$ cat src/rtl/mips_mem_pkg.sv
// Shared definitions for the unified memory port: word geometry, requester
// source codes and the address legality check.
package mips_mem_pkg;

  localparam int unsigned WORD_BYTES = 4;
  localparam logic        SRC_IF     = 1'b0;
  localparam logic        SRC_DM     = 1'b1;

  // Word-aligned and the whole word fits inside the memory.
  function automatic logic addr_legal(input logic [63:0] addr, input int unsigned mem_bytes);
    logic [63:0] last_word;
    last_word = 64'(mem_bytes) - 64'(WORD_BYTES);
    return (addr[1:0] == 2'b00) && (addr <= last_word);
  endfunction

endpackage

$ cat src/rtl/mem_starve_counter.sv
// Counts consecutive cycles in which a fetch request loses arbitration and
// flags when fetch must be given priority over data.
module mem_starve_counter #(
  parameter int unsigned STARVE_MAX = 3
) (
  input  logic clk,
  input  logic reset,
  input  logic if_req,
  input  logic if_grant,
  output logic win_override
);

  localparam logic [3:0] MAX_C = 4'(STARVE_MAX);

  logic [3:0] cnt_q, cnt_d;

  always_comb begin
    cnt_d = cnt_q;
    if (!if_req || if_grant) begin
      cnt_d = 4'd0;
    end else if (cnt_q < MAX_C) begin
      cnt_d = cnt_q + 4'd1;
    end else begin
      cnt_d = cnt_q;
    end
  end

  always_ff @(posedge clk) begin
    if (reset) begin
      cnt_q <= 4'd0;
    end else begin
      cnt_q <= cnt_d;
    end
  end

  assign win_override = (cnt_q >= MAX_C);

endmodule

$ cat src/rtl/mem_port_arbiter.sv
// Arbitrates the single memory port between instruction fetch and data
// load/store, rejecting illegal addresses and registering read data back.
module mem_port_arbiter
  import mips_mem_pkg::*;
#(
  parameter int unsigned ADDR_W     = 32,
  parameter int unsigned DATA_W     = 32,
  parameter int unsigned MEM_BYTES  = 1024,
  parameter int unsigned STARVE_MAX = 3
) (
  input  logic              clk,
  input  logic              reset,
  input  logic              if_req,
  input  logic [ADDR_W-1:0] if_addr,
  output logic              if_stall,
  output logic              if_valid,
  output logic [DATA_W-1:0] if_rdata,
  input  logic              dm_rd,
  input  logic              dm_wr,
  input  logic [ADDR_W-1:0] dm_addr,
  input  logic [DATA_W-1:0] dm_wdata,
  output logic              dm_stall,
  output logic              dm_valid,
  output logic [DATA_W-1:0] dm_rdata,
  output logic              err,
  output logic              err_src,
  output logic              Mem_Read,
  output logic              Mem_Write,
  output logic [ADDR_W-1:0] Address,
  output logic [DATA_W-1:0] Write_data,
  input  logic [DATA_W-1:0] Mem_Data
);

  logic dm_req, if_grant, dm_grant, if_legal, dm_legal, win_override;

  logic              if_valid_q, if_valid_d;
  logic [DATA_W-1:0] if_rdata_q, if_rdata_d;
  logic              dm_valid_q, dm_valid_d;
  logic [DATA_W-1:0] dm_rdata_q, dm_rdata_d;
  logic              err_q, err_d;
  logic              err_src_q, err_src_d;

  mem_starve_counter #(.STARVE_MAX(STARVE_MAX)) u_starve (
    .clk          (clk),
    .reset        (reset),
    .if_req       (if_req),
    .if_grant     (if_grant),
    .win_override (win_override)
  );

  // A request is granted even when illegal; it is then serviced as an error.
  always_comb begin
    dm_req   = dm_rd | dm_wr;
    if_legal = addr_legal(64'(if_addr), MEM_BYTES);
    dm_legal = addr_legal(64'(dm_addr), MEM_BYTES);
    if_grant = if_req & (~dm_req | win_override);
    dm_grant = dm_req & ~if_grant;
    if_stall = if_req & ~if_grant;
    dm_stall = dm_req & ~dm_grant;
  end

  // rd+wr together is a store, so Mem_Read and Mem_Write stay exclusive.
  always_comb begin
    Mem_Read   = 1'b0;
    Mem_Write  = 1'b0;
    Address    = '0;
    Write_data = '0;
    if (if_grant) begin
      Address  = if_addr;
      Mem_Read = if_legal & ~reset;
    end else if (dm_grant) begin
      Address = dm_addr;
      if (dm_wr) begin
        Write_data = dm_wdata;
        Mem_Write  = dm_legal & ~reset;
      end else begin
        Mem_Read = dm_legal & ~reset;
      end
    end else begin
      Address = '0;
    end
  end

  always_comb begin
    if_valid_d = if_grant & if_legal;
    if_rdata_d = if_valid_d ? Mem_Data : if_rdata_q;
    dm_valid_d = dm_grant & ~dm_wr & dm_legal;
    dm_rdata_d = dm_valid_d ? Mem_Data : dm_rdata_q;
    err_d      = (if_grant & ~if_legal) | (dm_grant & ~dm_legal);
    err_src_d  = (dm_grant & ~dm_legal) ? SRC_DM : SRC_IF;
  end

  always_ff @(posedge clk) begin
    if (reset) begin
      if_valid_q <= 1'b0;
      if_rdata_q <= '0;
      dm_valid_q <= 1'b0;
      dm_rdata_q <= '0;
      err_q      <= 1'b0;
      err_src_q  <= 1'b0;
    end else begin
      if_valid_q <= if_valid_d;
      if_rdata_q <= if_rdata_d;
      dm_valid_q <= dm_valid_d;
      dm_rdata_q <= dm_rdata_d;
      err_q      <= err_d;
      err_src_q  <= err_src_d;
    end
  end

  assign if_valid = if_valid_q;
  assign if_rdata = if_rdata_q;
  assign dm_valid = dm_valid_q;
  assign dm_rdata = dm_rdata_q;
  assign err      = err_q;
  assign err_src  = err_src_q;

endmodule

$ cat config.mk
export PLATFORM = asap7
export DESIGN_NAME = mem_port_arbiter
export DESIGN_NICKNAME = d
export VERILOG_FILES = /design/src/rtl/mips_mem_pkg.sv /design/src/rtl/mem_starve_counter.sv /design/src/rtl/mem_port_arbiter.sv
export SDC_FILE = /design/constraint.sdc
export NUM_CORES = 1
export LEC_CHECK = 0
export BUFFER_PORTS_ARGS = -buffer_cell BUFx2_ASAP7_75t_R
export CORE_UTILIZATION = 46
export CORNER = BC
export DETAILED_ROUTE_END_ITERATION = 12
export GPL_ROUTABILITY_DRIVEN = 0
export PLACE_DENSITY = 0.83
export SYNTH_ARGS = -nofsm -noshare
export SYNTH_HDL_FRONTEND = slang
export SYNTH_SLANG_ARGS = --single-unit
$ cat constraint.sdc
# times in ps, capacitances in fF
create_clock -name clk -period 275 [get_ports clk]
set_clock_uncertainty 5 [all_clocks]
set_input_delay 41.25 -clock clk [delete_from_list [all_inputs] [get_ports clk]]
set_output_delay 41.25 -clock clk [all_outputs]
set_load 5 [all_outputs]
Word-level counts from Yosys, hierarchy flattened. Cells that the tools add are included. W data, S select, Z words.

Input port bits: 133. Output and inout port bits: 136. Logic and storage cells: 52. Flip-flop bits (word level): 72. Memories kept: 0. RAM bits: 0. Latch bits: 0. Memory bits (read-only): 0.

Multiplexer cells: 12. Multiply operators: 0. Magnitude comparators: 4. Shifts and indexed selects: 0. Divide/modulo/power cells: 0. $add $sub $neg: 1. Reductions and logical operators: 7. Eq/ne operators: 0. Bitwise gates (word level): 21.

Operators by type and width (count): $mux W32 (5); $le A32 B10 Y1 const B (2); $and A1 B1 Y1 (11); $mux W1 (7); $not A1 Y1 (7); $add A4 B1 Y4 const B (1); $ge A4 B2 Y1 const B (1); $logic_not A2 Y1 (2); $lt A4 B2 Y1 const B (1); $or A1 B1 Y1 (3); $logic_and A1 B1 Y1 (2); $reduce_or A2 Y1 (1); $logic_not A1 Y1 (1); $logic_or A1 B1 Y1 (1).

Depth between registers and ports, before layout. Gate-level depths: netlist of run 1.

Depth after elaboration: 8. Mapped depth: 7. Mapped depth without buffers: 4.

By module. From an unflattened synthesis of run 1, not the netlist that was laid out.

Cell total of the unflattened synthesis: 512. Area, all modules: 60.638 µm².

Modules (own cells, without submodules): mem_port_arbiter (instances 1, sequential area each 19.829 µm², cells an instance 496, area each 58.393 µm²); mem_starve_counter (instances 1, sequential area each 1.166 µm², cells an instance 16, area each 2.245 µm²).

Worst setup path after synthesis of run 1. Ideal clock, no wire load.

Path kind: input port to output port. From: input dm_wr. To: output Mem_Read. Buffers on the path: 3. Path slack: 42.6 ps. Required time: 228.8 ps. Cell stages on the path: 7. Data arrival time: 186.2 ps. Cell sequence: BUFx2 > OR2x2 > AO21x1 > OR4x1 > BUFx3 > BUFx4f > AOI21x1.

Longest elaborated chain between the ends: 8. Elaborated cells on any way between the ends: 9. Classes of those cells: mux: 3; bitwise: 6.

RTL lines: start: declaration (line mem_port_arbiter.sv:19) `input logic dm_wr,`; $or A1 B1 Y1 (line mem_port_arbiter.sv:53) `dm_req = dm_rd | dm_wr;`; $not A1 Y1 (line mem_port_arbiter.sv:56) `if_grant = if_req & (~dm_req | win_override);`; $or A1 B1 Y1 (line mem_port_arbiter.sv:56); $and A1 B1 Y1 (line mem_port_arbiter.sv:56); $not A1 Y1 (line mem_port_arbiter.sv:57) `dm_grant = dm_req & ~if_grant;`; $and A1 B1 Y1 (line mem_port_arbiter.sv:57); $mux W1 (line mem_port_arbiter.sv:71) `end else if (dm_grant) begin`; $mux W1 (*) (line mem_port_arbiter.sv:68) `if (if_grant) begin`; end: declaration (line mem_port_arbiter.sv:27) `output logic Mem_Read,`.

Mark *: on every way between the ends. The rest lies on a longest branch, timed or not.

Worst setup path after layout of run 1.
From: register u_starve.cnt_q[0]. To: output Address[7].

Longest elaborated chain between the ends: 7.

RTL lines: start: declaration (line mem_starve_counter.sv:15) `logic [3:0] cnt_q, cnt_d;`; start signal: assignment (line mem_starve_counter.sv:32) `cnt_q <= cnt_d;`; $ge A4 B2 Y1 (*) (line mem_starve_counter.sv:36) `assign win_override = (cnt_q >= MAX_C);`; $or A1 B1 Y1 (*) (line mem_port_arbiter.sv:56); $and A1 B1 Y1 (*) (line mem_port_arbiter.sv:56); $not A1 Y1 (line mem_port_arbiter.sv:57); $and A1 B1 Y1 (line mem_port_arbiter.sv:57); $mux W32 (line mem_port_arbiter.sv:71); $mux W32 (*) (line mem_port_arbiter.sv:68); end: declaration (line mem_port_arbiter.sv:29) `output logic [ADDR_W-1:0] Address,`.

Marked as above.

==> results of run 1 <==
==> routing by layer <==
| layer | track usage [%] | share of wire (%) |
|---|---|---|
| M4 | 6.98 | 15 |
| M3 | 21.8 | 44 |
| M5 | 5.96 | 8.0 |
| M6 | 0.572 | 0.45 |
| M7 | 0 | 0 |
| M2 | 25.2 | 32 |
==> cell type report <==
cell class              instances  area [um^2]
clock buffers                  15         2.20
fillers                       607         40.6
inverters                      71         3.11
multi-input cells             243         28.8
flip-flops and latches         72         21.0
well taps                      80         2.33
tie cells                       2       0.0875
repair buffers                287         21.5
==> worst max path at each step <==
stage	to	cells past startpoint
global placement	dm_rdata[0]	6
CTS	Mem_Write	5
finish	Address[7]	5
floorplan	Mem_Read	7
detailed placement	dm_rdata[8]	6
global route	Write_data[21]	5
==> logic make-up after synthesis <==
logic type / Yosys count / share of synthesized area (%)
simple gates: 138 / 23.5
flops: 72 / 36.9
buf+inv: 122 / 12.7
other cells: 1 / 0.0768
xor+xnor: 1 / 0.282
compound gates: 104 / 26.6
==> power by group <==
part           internal [W]  switching, W
Combinational     0.0000884      0.000122
Clock              0.000209      0.000137
Sequential         0.000394   0.000000615
Total              0.000691      0.000260
==> flip-flops by register name, summed over array words and instances, names as in the netlist <==
signal / count
if_rdata: 32
if_valid: 1
err: 1
dm_valid: 1
u_starve.cnt_q: 4
err_src: 1
dm_rdata: 32
==> cell usage in the layout (no fill, tap or decap) <==
cell type,Yosys,final
AND4x1,4,4
OR2x2,7,6
BUFx12,0,3
BUFx4f,3,1
AOI21x1,3,3
BUFx4,0,9
NOR2x1,42,42
OAI21x1,1,1
BUFx6f,3,2
AO32x1,32,32
BUFx24,0,1
OR5x1,32,32
BUFx12f,0,1
TIELOx1,1,2
OA211x2,33,33
INVx1,71,71
AO21x2,0,1
AOI221x1,32,32
BUFx3,4,15
XOR2x2,1,1
AO31x2,2,2
DFFHQNx1,72,72
AND3x1,36,36
AND5x1,1,1
BUFx2,41,270
AND2x2,1,1
OR4x1,12,12
OR2x6,0,1
OR4x2,3,3
==> worst register-to-register path: cells and delay by family (launching register included) <==
kind            cells  stage delay (ps)
compound gates      3               98
buf+inv             1               39
flops               1               43
simple gates        1               31
==> repair_timing <==
| item | in CTS | in global routing |
|---|---|---|
| resized for setup | 1 | 3 |
| setup endpoints to repair | 20 | 65 |
| setup buffers | 0 | 3 |
| pin swaps | 0 | 4 |
==> through the flow <==
step | power [W] | util [%] | cell area, um^2 | setup slack (ps) | cells
floorplan | 0.000530 | - | 57.0 | 42.6 | 439
global placement | 0.000614 | 63.8 | 76.3 | 44.6 | 752
detailed placement | 0.000616 | 63.8 | 76.3 | 42.2 | 752
CTS | 0.000949 | 65.7 | 78.6 | 1.81 | 767
global route | 0.000968 | 66.1 | 79.0 | 0.373 | 770
finish | 0.000951 | 66.1 | 79.0 | 2.45 | 770
==> impl_metrics.yaml, run 1 <==
route:
  first_iter_violations: 136
  detail_route.wl_per_cell_um: 2.33
  wl_m3_um: 793
  route.m4.wl_um: 266
  drc: 0
  dr.pass1.iters: 4
  routed_wl_um: 1790
  dr_total_vias: 5685
  vias_per_cell: 7.38
  m2_length_um: 581
  ant_nets: 0
die:
  io_pins: 269
  die_h_um: 13.1
  initial_utilization_pct: 47.6
  die_area_um2: 172
  floorplan.rows: 40
  die_w_um: 13.1
  core_area_um2: 120
grt:
  grtUsageTotal_pct: 12.2
  grt_pass1_vias: 5520
  grt_pass1_wl_um: 2760
  grt_start_max_net_pins: 47
  grt_overflow: 0
worst_setup_path:
  slowest_delay_ps: 43
  path_delay_family: "compound AO/OA/AOI/OAI gates"
  cp-start-kind: "register"
  worst_path_max_delay_cell: "DFFHQNx1"
  setup.worst_path.class: "register to primary output"
  reg2reg_from: "u_starve.cnt_q[0]"
  crit_arrival_ps: 226
  critPathLaunch: "u_starve.cnt_q[0]"
  worstPathMaxFanout: 20
  critPathCaptureType: "primary output"
  r2r_slack_ps: 47
  cp_data_required_time_ps: 229
  r2r_cells: 5
  path_cells: "OA211x2 -> OR2x6 -> BUFx4f -> AO32x1 -> BUFx2"
  r2r_end: "if_rdata[29]"
  crit_buf_inv: 2
sta:
  clock.fmax_mhz: 3670
  final.setup.tns_ps: 0
  whs_ps: 3.94
  rsz0062_at_grt: "no"
  worst_pin_slew_ps: 105
  drv_slew: 0
  setup_violations: 0
  period_minus_slack_ps: 273
  hold_violations: 0
  slew_headroom_pct: 67.3
  period_share_pct: 99.1
run_status:
  run_status: "finished, final reports clean"
synth:
  netlist_top_cells_area: "DFFHQNx1, AOI221x1, OA211x2, AO32x1, OR5x1"
  syn_avg_cell_area_um2: 0.130
  syn_inst: 438
  yosysMostFrequentCell: "DFFHQNx1"
  syn-cell-area_um2: 56.9
  synth_seq_area_share_pct: 36.9
  synth.distinct_cells: 24
  synth_top_area_share_pct: 36.9
  synth_common_cells: "DFFHQNx1, INVx1, NOR2x1, BUFx2, AND3x1"
  synth-seq-cells: 72
  yosysWarnings: 1
  synth_flop_cell: "DFFHQNx1"
  async_flop_share_pct: 0
  yosys.area.top_type: "DFFHQNx1"
flow_run:
  cap_violations: 0
min_path:
  hold_path.class: "primary input to register"
  holdCritStartpoint: "if_req"
  min_to: "u_starve.cnt_q[1]"
  whs_path_depth: 2
cts:
  cts_tree: "built"
  clock_latency_ps: 46
  htreeDepth: 3
  cts_buffers: 9
  clk_pin_slew_worst_paths_ps: 16
  clockRootBuffer: "BUFx4"
  ctsHoldBuffers: 0
  clk_path_buf_depth: 2
  cts_sinks: 72
power_and_ir_drop:
  max-vdd-ir-drop_mv: 9.12
  p_leak_nw: 46.2
  powerDensity_mw_per_mm2: 12000
cells_and_area:
  synthToLayoutAreaGrowth_pct: 38.8
  antenna_cells: 0
  fin_nets: 819
  drive_gt1_share_pct: 50.7
place:
  numPortBuffers: 268
  place_hpwl_um: 1420
No activity file was read; power rests on OpenSTA's default activity.
==> run 2, diff against run 1 <==
Settings changed: CORE_UTILIZATION 46 to 38, PLACE_DENSITY 0.83 to 0.71.
==> impl_metrics.yaml, run 2 (synthesis results as in run 1) <==
sta:
  worst_pin_slew_ps: 100
  period_minus_slack_ps: 276
  period_share_pct: 100
  rsz0062_at_grt: "yes"
  clock.fmax_mhz: 3630
  drv_slew: 0
  whs_ps: 5.27
  slew_headroom_pct: 68.7
  setup_violations: 2
  hold_violations: 0
  setup_ws_ps: -0.636
cts:
  htreeDepth: 3
  cts_sinks: 72
  cts_tree: "built"
  clk_pin_slew_worst_paths_ps: 20
  clk_path_buf_depth: 2
  clock_latency_ps: 48
  cts_buffers: 9
  clockRootBuffer: "BUFx4"
power_and_ir_drop:
  switching_share_pct: 28.8
  power.net_switching_w: 0.000281
  powerDensity_mw_per_mm2: 12200
  max-vdd-ir-drop_mv: 4.06
  seqPwrFrac_pct: 40.4
  p_int_w: 0.000695
  pwr-share-comb_pct: 21.8
  p_leak_nw: 46.6
  clkPwrFrac_pct: 37.8
cells_and_area:
  seq_area_um2: 21.0
  fillers: 785
  fin_nets: 821
  mostFrequentLayoutCells: "BUFx2, DFFHQNx1, INVx1"
  antenna_cells: 0
  drive_gt1_share_pct: 50.9
  multi_input_area_um2: 28.7
  fin_cells: 783
  synthToLayoutAreaGrowth_pct: 40.4
  fin_util_pct: 53.9
  fin_area_um2: 79.9
  final_common_cell: "BUFx2"
route:
  routed_wl_um: 1890
  wl_m3_um: 823
  vias_per_cell: 7.46
  drc: 0
  route.m4.wl_um: 285
  ant_nets: 0
  first_iter_violations: 132
  detail_route.wl_per_cell_um: 2.41
  dr.pass1.iters: 4
  m2_length_um: 619
  dr_total_vias: 5844
grt:
  grt_pass1_wl_um: 2780
  grt_pass1_vias: 5564
  grt_start_max_net_pins: 47
  grt_overflow: 0
  grtUsageTotal_pct: 11.0
worst_setup_path:
  cp_data_required_time_ps: 229
  critPathCaptureType: "primary output"
  crit_arrival_ps: 229
  worstPathMaxFanout: 46
  setup.worst_path.class: "register to primary output"
  cp-start-kind: "register"
die:
  die_area_um2: 203
  initial_utilization_pct: 38.4
  die_h_um: 14.2
  floorplan.rows: 45
  core_area_um2: 148
  die_w_um: 14.2
  io_pins: 269
place:
  dp.cells: 763
  pre_cts_ws_ps: 32.6
  numPortBuffers: 268
  dpl_cell_area_um2: 76.6
  place_hpwl_um: 1430
run_status:
  run_status: "finished, violations left"
  violations: "negative setup slack"
min_path:
  hold_path.class: "primary input to register"
flow_run:
  cap_violations: 0
run 2: cell type report:
class | instances | share of cell area [%]
sequential | 72 | 26.3
clock inverter | 3 | 0.620
clock buffer | 13 | 2.63
tie | 2 | 0.109
multi-input combinational | 243 | 35.9
inverter | 71 | 3.89
timing repair buffer | 289 | 27.3
tap | 90 | 3.28
run 2: power groups by stage:
stage / logic, W / registers (W) / clock network [W]
detailed placement: 0.000207 / 0.000409 / 0
CTS: 0.000208 / 0.000394 / 0.000372
finish: 0.000212 / 0.000394 / 0.000369
floorplan: 0.000121 / 0.000409 / 0
global route: 0.000219 / 0.000394 / 0.000384
global placement: 0.000205 / 0.000409 / 0
run 2: critical path, cell delays in order (launching register included):
cell	delay, ps
DFFHQNx1	44
OA211x2	31
AO21x2	26
BUFx12f	19
AND3x1	23
BUFx2	19
run 2: what timing repair did:
item                       4_1_cts  5_1_grt
hold endpoints to repair         1        0
hold buffers                     1        0
setup endpoints to repair       32       63
setup buffers                    0        3
pin swaps                        1       12
resized for setup                2       15
run 2: layer usage:
metal	up-vias	track usage, %	share of wire, %
M6	0	0	0
M5	0	4.00	8.5
M4	186	6.37	15
M1	2132	-	-
M2	2931	23.5	33
M3	595	20.1	44
M7	-	0	0
run 2: worst paths after layout:
kind,endpoint,cells past startpoint,start,slack (ps)
worst min-delay path,if_rdata[13],3,Mem_Data[13],5
worst max-delay path,Write_data[20],5,u_starve.cnt_q[0],-0.6
worst min register to register,u_starve.cnt_q[0],1,u_starve.cnt_q[0],38
worst max register to register,dm_rdata[24],7,u_starve.cnt_q[0],47
run 2: metrics by stage:
step	total power, W	setup TNS, ps
3_3_place_gp	0.000614	0
6_report	0.000975	-1.18
5_1_grt	0.000997	-54.0
2_1_floorplan	0.000530	0
3_5_place_dp	0.000616	0
4_1_cts	0.000974	0
==> run 3, diff against run 2 <==
Settings changed: SETUP_SLACK_MARGIN from default to 2.0.
==> impl_metrics.yaml, run 3 (synthesis results as in run 1) <==
run_status:
  run_status: "finished, final reports clean"
worst_setup_path:
  setup.worst_path.class: "register to primary output"
  cp_data_required_time_ps: 229
  cp-start-kind: "register"
  worstPathMaxFanout: 34
  critPathCaptureType: "primary output"
  crit_arrival_ps: 225
grt:
  grt_overflow: 0
  grtUsageTotal_pct: 11.0
  grt_start_max_net_pins: 47
  grt_pass1_vias: 5567
  grt_pass1_wl_um: 2780
route:
  drc: 0
  dr.pass1.iters: 4
  ant_nets: 0
  detail_route.wl_per_cell_um: 2.43
  dr_total_vias: 5860
  vias_per_cell: 7.50
  first_iter_violations: 120
  routed_wl_um: 1900
cells_and_area:
  antenna_cells: 0
  drive_gt1_share_pct: 50.8
  fin_cells: 781
  synthToLayoutAreaGrowth_pct: 40.3
  final_common_cell: "BUFx2"
  fin_nets: 819
  mostFrequentLayoutCells: "BUFx2, DFFHQNx1, INVx1"
power_and_ir_drop:
  seqPwrFrac_pct: 40.4
  switching_share_pct: 28.8
  power.net_switching_w: 0.000281
  clkPwrFrac_pct: 37.8
  pwr-share-comb_pct: 21.8
  p_int_w: 0.000694
  powerDensity_mw_per_mm2: 12200
  max-vdd-ir-drop_mv: 4.06
  p_leak_nw: 46.7
die:
  initial_utilization_pct: 38.4
  floorplan.rows: 45
  die_w_um: 14.2
  core_area_um2: 148
  io_pins: 269
  die_area_um2: 203
  die_h_um: 14.2
cts:
  cts_buffers: 9
  cts_sinks: 72
  clk_pin_slew_worst_paths_ps: 20
  htreeDepth: 3
  clk_path_buf_depth: 2
  cts_tree: "built"
  clockRootBuffer: "BUFx4"
  clock_latency_ps: 48
flow_run:
  cap_violations: 0
place:
  place_hpwl_um: 1430
  dp.cells: 763
  numPortBuffers: 268
sta:
  slew_headroom_pct: 68.7
  period_share_pct: 98.6
  clock.fmax_mhz: 3690
  hold_violations: 0
  setup_violations: 0
  worst_pin_slew_ps: 100
  final.setup.tns_ps: 0
  drv_slew: 0
  period_minus_slack_ps: 271
  rsz0062_at_grt: "yes"
min_path:
  hold_path.class: "primary input to register"
run 3: cell count changes in the layout (fill, tap and decap cells not counted), sizes merged:
cell,change
BUF,-2
run 3: critical path, stage by stage (launching register included):
cell and delay [ps]:
DFFHQNx1 44, OA211x2 31, OR2x4 38, AO32x1 32
BUFx2 20
run 3: final cells by class:
type | count | area [um^2]
tie | 2 | 0.0875
fill | 787 | 68.4
timing repair buffer | 287 | 21.8
tap | 90 | 2.62
clock inverter | 3 | 0.496
multi-input combinational | 243 | 28.7
clock buffer | 13 | 2.10
sequential | 72 | 21.0
inverter | 71 | 3.11
run 3: final timing paths:
kind                          start            to  slack (ps)  depth (start not counted)
hold reg to reg         if_rdata[3]   if_rdata[3]          38                          1
setup reg to reg  u_starve.cnt_q[0]   if_rdata[5]          53                          5
setup / recovery  u_starve.cnt_q[0]    Address[7]           4                          4
hold / removal         Mem_Data[13]  if_rdata[13]           5                          3
run 3: stage by stage:
| step | power (W) | area (um^2) | utilization, % | setup slack, ps | hold WS [ps] |
|---|---|---|---|---|---|
| 2_1_floorplan | 0.000530 | 57.0 | - | 42.6 | 34.6 |
| 5_1_grt | 0.000997 | 79.9 | 53.9 | -0.155 | 3.07 |
| 3_5_place_dp | 0.000616 | 76.6 | 51.7 | 32.6 | 36.9 |
| 3_3_place_gp | 0.000614 | 76.6 | 51.7 | 36.0 | 35.7 |
| 4_1_cts | 0.000974 | 79.5 | 53.6 | 3.78 | 4.32 |
| 6_report | 0.000975 | 79.9 | 53.9 | 3.79 | 5.31 |
run 3: timing repair:
action,4_1_cts,5_1_grt
setup buffers,1,0
pin swaps,1,17
endpoints found under the setup margin,53,56
hold buffers,1,0
hold endpoints to repair,1,0
resized for setup,2,22
cloned,0,0
run 3: power groups by stage:
stage / registers [W] / clock network (W) / logic (W)
2_1_floorplan: 0.000409 / 0 / 0.000121
3_3_place_gp: 0.000409 / 0 / 0.000205
3_5_place_dp: 0.000409 / 0 / 0.000207
4_1_cts: 0.000394 / 0.000372 / 0.000209
5_1_grt: 0.000394 / 0.000384 / 0.000219
6_report: 0.000394 / 0.000369 / 0.000212
run 3: metal layers:
layer	global-route usage, %	part of all wire [%]	wire (um)	vias to the layer above
M1	-	-	-	2128
M6	0	0	0	0
M5	4.00	8.3	158	0
M7	0	0	0	-
M4	6.37	15	292	196
M2	23.5	33	620	2926
M3	20.1	44	826	610
